## config.mk

```make
export PLATFORM = asap7
export DESIGN_NAME = crc3_frame_ctrl
export DESIGN_NICKNAME = d
export VERILOG_FILES = /design/src/rtl/crc3_frame_ctrl.sv
export SDC_FILE = /design/constraint.sdc
export NUM_CORES = 1
export LEC_CHECK = 0
export BUFFER_PORTS_ARGS = -buffer_cell BUFx4_ASAP7_75t_R
export CORE_AREA = 2 2 8.4 8.6
export CORNER = TC
export CTS_CLUSTER_DIAMETER = 40
export DETAILED_ROUTE_END_ITERATION = 8
export DIE_AREA = 0 0 10.4 10.6
export PLACE_DENSITY = 0.93
export SLEW_MARGIN = 20
export SYNTH_ARGS = -nofsm -noshare
export SYNTH_HDL_FRONTEND = slang
export SYNTH_SLANG_ARGS = --single-unit
```

## constraint.sdc

```tcl
# times in ps, capacitances in fF
create_clock -name GCLK -period 660 [get_ports GCLK]
set_clock_uncertainty 5 [all_clocks]
set_input_delay 132 -clock GCLK [delete_from_list [all_inputs] [get_ports GCLK]]
set_output_delay 132 -clock GCLK [all_outputs]
set_load 1 [all_outputs]
```

## src/rtl/crc3_frame_ctrl.sv

```systemverilog
// Serial frame receiver: DATA_BITS payload bits then a 3-bit CRC, checked
// by an external CRC3 checker; reports per-frame status and running counts.
module crc3_frame_ctrl #(
    parameter int DATA_BITS = 8
) (
    input  logic                 GCLK,
    input  logic                 CLEAR_bar,
    input  logic                 START,
    input  logic                 ABORT,
    input  logic                 LINK_IN,
    input  logic                 CHK_ERROR,
    input  logic                 RES_ACK,
    output logic                 CHK_CLR_bar,
    output logic                 CHK_SELECT,
    output logic                 BUSY,
    output logic                 RES_VALID,
    output logic                 RES_ERROR,
    output logic [DATA_BITS-1:0] DATA_OUT,
    output logic [7:0]           FRAME_CNT,
    output logic [7:0]           ERR_CNT
);

    // Counter must reach DATA_BITS-1 and also 2 for the CRC phase.
    localparam int CW = (DATA_BITS > 4) ? $clog2(DATA_BITS) : 2;

    typedef enum logic [2:0] {
        IDLE,
        DATA,
        CRC,
        CHECK,
        RESULT
    } state_t;

    state_t        state;
    state_t        state_nxt;
    logic [CW-1:0] cnt;
    logic [CW-1:0] cnt_nxt;
    logic          data_last;
    logic          crc_last;

    assign data_last = (cnt == CW'(DATA_BITS - 1));
    assign crc_last  = (cnt == CW'(2));

    always_comb begin
        state_nxt = state;
        cnt_nxt   = cnt;
        if (ABORT) begin
            state_nxt = IDLE;
            cnt_nxt   = '0;
        end else begin
            unique case (state)
                IDLE: begin
                    if (START) begin
                        state_nxt = DATA;
                        cnt_nxt   = '0;
                    end
                end
                DATA: begin
                    if (data_last) begin
                        state_nxt = CRC;
                        cnt_nxt   = '0;
                    end else begin
                        cnt_nxt = cnt + CW'(1);
                    end
                end
                CRC: begin
                    if (crc_last) begin
                        state_nxt = CHECK;
                        cnt_nxt   = '0;
                    end else begin
                        cnt_nxt = cnt + CW'(1);
                    end
                end
                CHECK: begin
                    state_nxt = RESULT;
                end
                RESULT: begin
                    // Ack with START chains straight into the next frame.
                    if (RES_ACK) begin
                        state_nxt = START ? DATA : IDLE;
                        cnt_nxt   = '0;
                    end
                end
                default: begin
                    state_nxt = IDLE;
                    cnt_nxt   = '0;
                end
            endcase
        end
    end

    always_ff @(posedge GCLK or negedge CLEAR_bar) begin
        if (!CLEAR_bar) begin
            state <= IDLE;
            cnt   <= '0;
        end else begin
            state <= state_nxt;
            cnt   <= cnt_nxt;
        end
    end

    always_ff @(posedge GCLK or negedge CLEAR_bar) begin
        if (!CLEAR_bar) begin
            DATA_OUT  <= '0;
            RES_ERROR <= 1'b0;
            FRAME_CNT <= 8'd0;
            ERR_CNT   <= 8'd0;
        end else if (!ABORT) begin
            if (state == DATA) begin
                DATA_OUT <= DATA_BITS'({DATA_OUT, LINK_IN});
            end
            if (state == CHECK) begin
                RES_ERROR <= CHK_ERROR;
                FRAME_CNT <= FRAME_CNT + 8'd1;
                if (CHK_ERROR && (ERR_CNT != 8'hFF)) begin
                    ERR_CNT <= ERR_CNT + 8'd1;
                end
            end
        end
    end

    assign CHK_CLR_bar = (state == DATA) || (state == CRC) || (state == CHECK);
    assign CHK_SELECT  = (state == DATA);
    assign BUSY        = CHK_CLR_bar;
    assign RES_VALID   = (state == RESULT);

endmodule

```

==> metrics.json <==
{
  "clock_latency_ps": 51,
  "cts.htree.levels": 2,
  "post_cts.repair.setup_buffers": 0,
  "finalHoldViolCount": 0,
  "setup_viol": 0,
  "worst-slew-pin-transition_ps": 156,
  "coreArea_um2": 39.2,
  "fin_crit_ps": 366,
  "detailedRoute.firstPassIterationCount": 2,
  "max-vdd-ir-drop_mv": 2.94,
  "cts_tree": "built",
  "max_freq_ghz": 2.73,
  "floorplan.initialDensity": 0.596,
  "worst_case_clock_buffer_depth": 2,
  "dp.final_hpwl_um": 358,
  "powerDensity_mw_per_mm2": 8330,
  "n_antenna_cell": 0,
  "ctsRootBufferMaster": "BUFx2_ASAP7_75t_R",
  "synth_xor_xnor_area_share": 0.0561,
  "clkTransAtPathRegs_ps": 29,
  "netlist_area_um2": 23.4,
  "placementRows": 23,
  "final_antenna_net_count": 0,
  "timing.setup.critical_path_class": "register to output pin",
  "die_width_um": 10.4,
  "grt_start_max_net_pins": 32,
  "max_cap_viol_count": 0,
  "drt_drc_violations_left": 0,
  "grt_pass1_wl_um": 717,
  "wl_per_cell_um": 1.59,
  "maxSlewHeadroom": 0.513,
  "drt_iter0_markers": 53,
  "fp.dieH_um": 10.6,
  "post_cts.resized_instances": 0,
  "netlist-cell-type-count": 24,
  "final-instance-count-excl-fill": 279,
  "synth_compound_area_frac": 0.123,
  "io_buffers": 35,
  "cp-end-kind": "output pin",
  "postSynthRegisterBits": 31,
  "routed_wl_um": 444,
  "detail_route.vias_per_cell": 5.80,
  "globalRouteOverflowTotal": 0,
  "max_stage_delay_ps": 89,
  "gr-usage-all-layers": 0.0504,
  "vias_in_the_first_global_route": 1512,
  "gpl.final_weighted_congestion": 0.519,
  "run_status": "finished clean",
  "synth.avg_cell_area_um2": 0.140,
  "critPathMaxFanout": 9,
  "pin_count": 36,
  "total_number_of_nets_in_the_final_design": 239,
  "rsz0062_at_grt": "false",
  "simple_gate_area_share_of_the_yosys_netlist": 0.229,
  "final.setup.tns_ps": 0,
  "syn_to_final_growth_pct": 27.4,
  "vias": 1619,
  "synth_fa_ha_area_frac": 0,
  "worstSetupStartpointType": "register",
  "layout-drive-gt1-share": 0.305,
  "cp_cell_sequence": "NAND2x1, AND2x2, BUFx4",
  "dieArea_um2": 110,
  "main_combinational_cell_family_by_area_after_synthesis": "simple AND/OR/NAND/NOR gates",
  "final_max_slew_viol_count": 0,
  "numCtsBuffers": 5,
  "number_of_sinks_on_the_clock_net": 31,
  "final.period_utilization": 0.555,
  "worst-endpoint-arrival_ps": 229,
  "placed_cells_incl_taps": 271,
  "p_leak_nw": 20.9,
  "timing.critical_path.required_ps": 523,
  "timing.hold.worst.class": "register to register",
  "syn-instance-count": 167,
  "cts_hold_buf": 0,
  "post_synthesis_sequential_area_ratio": 0.502,
  "yosys_warnings": 1,
  "crit_slowest_cell": "DFFASRHQNx1_ASAP7_75t_R"
}
state kept, by name, summed over array words and instances, names as in the netlist:
name and count:
ERR_CNT 8, DATA_OUT 8, FRAME_CNT 8, cnt 3, state 3, RES_ERROR 1
cell type report:
class                           instances  area (um^2)
Timing Repair Buffer                   35         3.57
Clock buffer                            8        0.714
Fill cell                             209         9.43
Tie cell                               31         1.36
Multi-Input combinational cell         93         9.54
Tap cell                               46         1.34
Inverter                               35         1.53
Sequential cell                        31         11.8
power breakdown:
group          total (W)  switching, W  internal (W)
clock network  0.0000351     0.0000181     0.0000169
logic           0.000110     0.0000457     0.0000644
registers       0.000103     0.0000225     0.0000805
total           0.000248     0.0000864      0.000162
worst paths after layout:
| path | start | slack [ps] | depth (start not counted) | to |
|---|---|---|---|---|
| max in group asynchronous | CLEAR_bar | 541 | 1 | DATA_OUT[7] |
| min in group asynchronous | CLEAR_bar | 83 | 1 | cnt[0] |
| worst min register to register | cnt[2] | 53 | 1 | cnt[2] |
| worst max-delay path | state[0] | 294 | 3 | BUSY |
| worst min-delay path | cnt[2] | 53 | 1 | cnt[2] |
| worst max register to register | state[0] | 323 | 5 | cnt[2] |
per-layer routing:
metal  GRT usage  vias to the layer above  wire, um
M3         0.110                      103       240
M5        0.0226                        0        21
M1             -                      624         -
M7             0                        -         0
M6             0                        0         0
M4        0.0184                       26        39
M2        0.0939                      866       143
worst max-delay path: cells and delay by family (launching register included):
kind / cells / cell delay [ps]
buffers and inverters: 1 / 25
DFF: 1 / 89
and+or+nand+nor: 2 / 64
synthesized netlist by cell type (all sizes together):
cell,number,area [um^2]
INV,35,1.53
OR2,3,0.262
AOI22,1,0.146
AND3,6,0.525
BUF,7,0.525
AND2,6,0.583
DFFASRHQN,31,11.8
TIEHI,1,0.0437
OA33,1,0.146
AOI21,2,0.233
OR5,3,0.350
OA21,12,1.22
AO21,6,0.525
OR4,7,0.714
XNOR2,8,1.31
NOR2,10,0.875
OAI21,4,0.467
AO22,1,0.131
OR3,7,0.612
NAND2,14,1.22
AND4,2,0.204
layout by cell type (no fill, tap or decap):
| cell | Yosys | routed |
|---|---|---|
| AND2x2_ASAP7_75t_R | 5 | 5 |
| AND2x4_ASAP7_75t_R | 1 | 1 |
| AND3x1_ASAP7_75t_R | 6 | 6 |
| AND4x1_ASAP7_75t_R | 2 | 2 |
| AO21x1_ASAP7_75t_R | 6 | 6 |
| AO22x1_ASAP7_75t_R | 1 | 1 |
| AOI21x1_ASAP7_75t_R | 2 | 2 |
| AOI22x1_ASAP7_75t_R | 1 | 1 |
| BUFx10_ASAP7_75t_R | 0 | 1 |
| BUFx2_ASAP7_75t_R | 6 | 7 |
| BUFx4_ASAP7_75t_R | 0 | 35 |
| DFFASRHQNx1_ASAP7_75t_R | 31 | 31 |
| INVx1_ASAP7_75t_R | 35 | 35 |
| NAND2x1_ASAP7_75t_R | 14 | 14 |
| NOR2x1_ASAP7_75t_R | 10 | 10 |
| OA21x2_ASAP7_75t_R | 12 | 12 |
| OA33x2_ASAP7_75t_R | 1 | 1 |
| OAI21x1_ASAP7_75t_R | 4 | 4 |
| OR2x2_ASAP7_75t_R | 3 | 3 |
| OR3x1_ASAP7_75t_R | 7 | 7 |
| OR4x1_ASAP7_75t_R | 7 | 7 |
| OR5x1_ASAP7_75t_R | 3 | 3 |
| TIEHIx1_ASAP7_75t_R | 1 | 31 |
| XNOR2x1_ASAP7_75t_R | 2 | 2 |
| XNOR2x2_ASAP7_75t_R | 6 | 6 |
logic make-up after synthesis:
family          after synthesis
compound gates               27
other cells                   1
flops                        31
buf+inv                      42
simple gates                 58
xor+xnor                      8
stage by stage:
stage	setup slack (ps)	utilization	instance area, um^2	hold WS [ps]	total power, W
floorplan	313	-	24.7	52.1	0.000172
global placement	252	0.741	29.1	53.8	0.000214
detailed placement	250	0.741	29.1	55.0	0.000216
CTS	292	0.760	29.8	53.6	0.000250
global route	284	0.760	29.8	54.6	0.000258
finish	294	0.760	29.8	53.3	0.000248
Note: power is estimated with default switching activity, not from simulation.
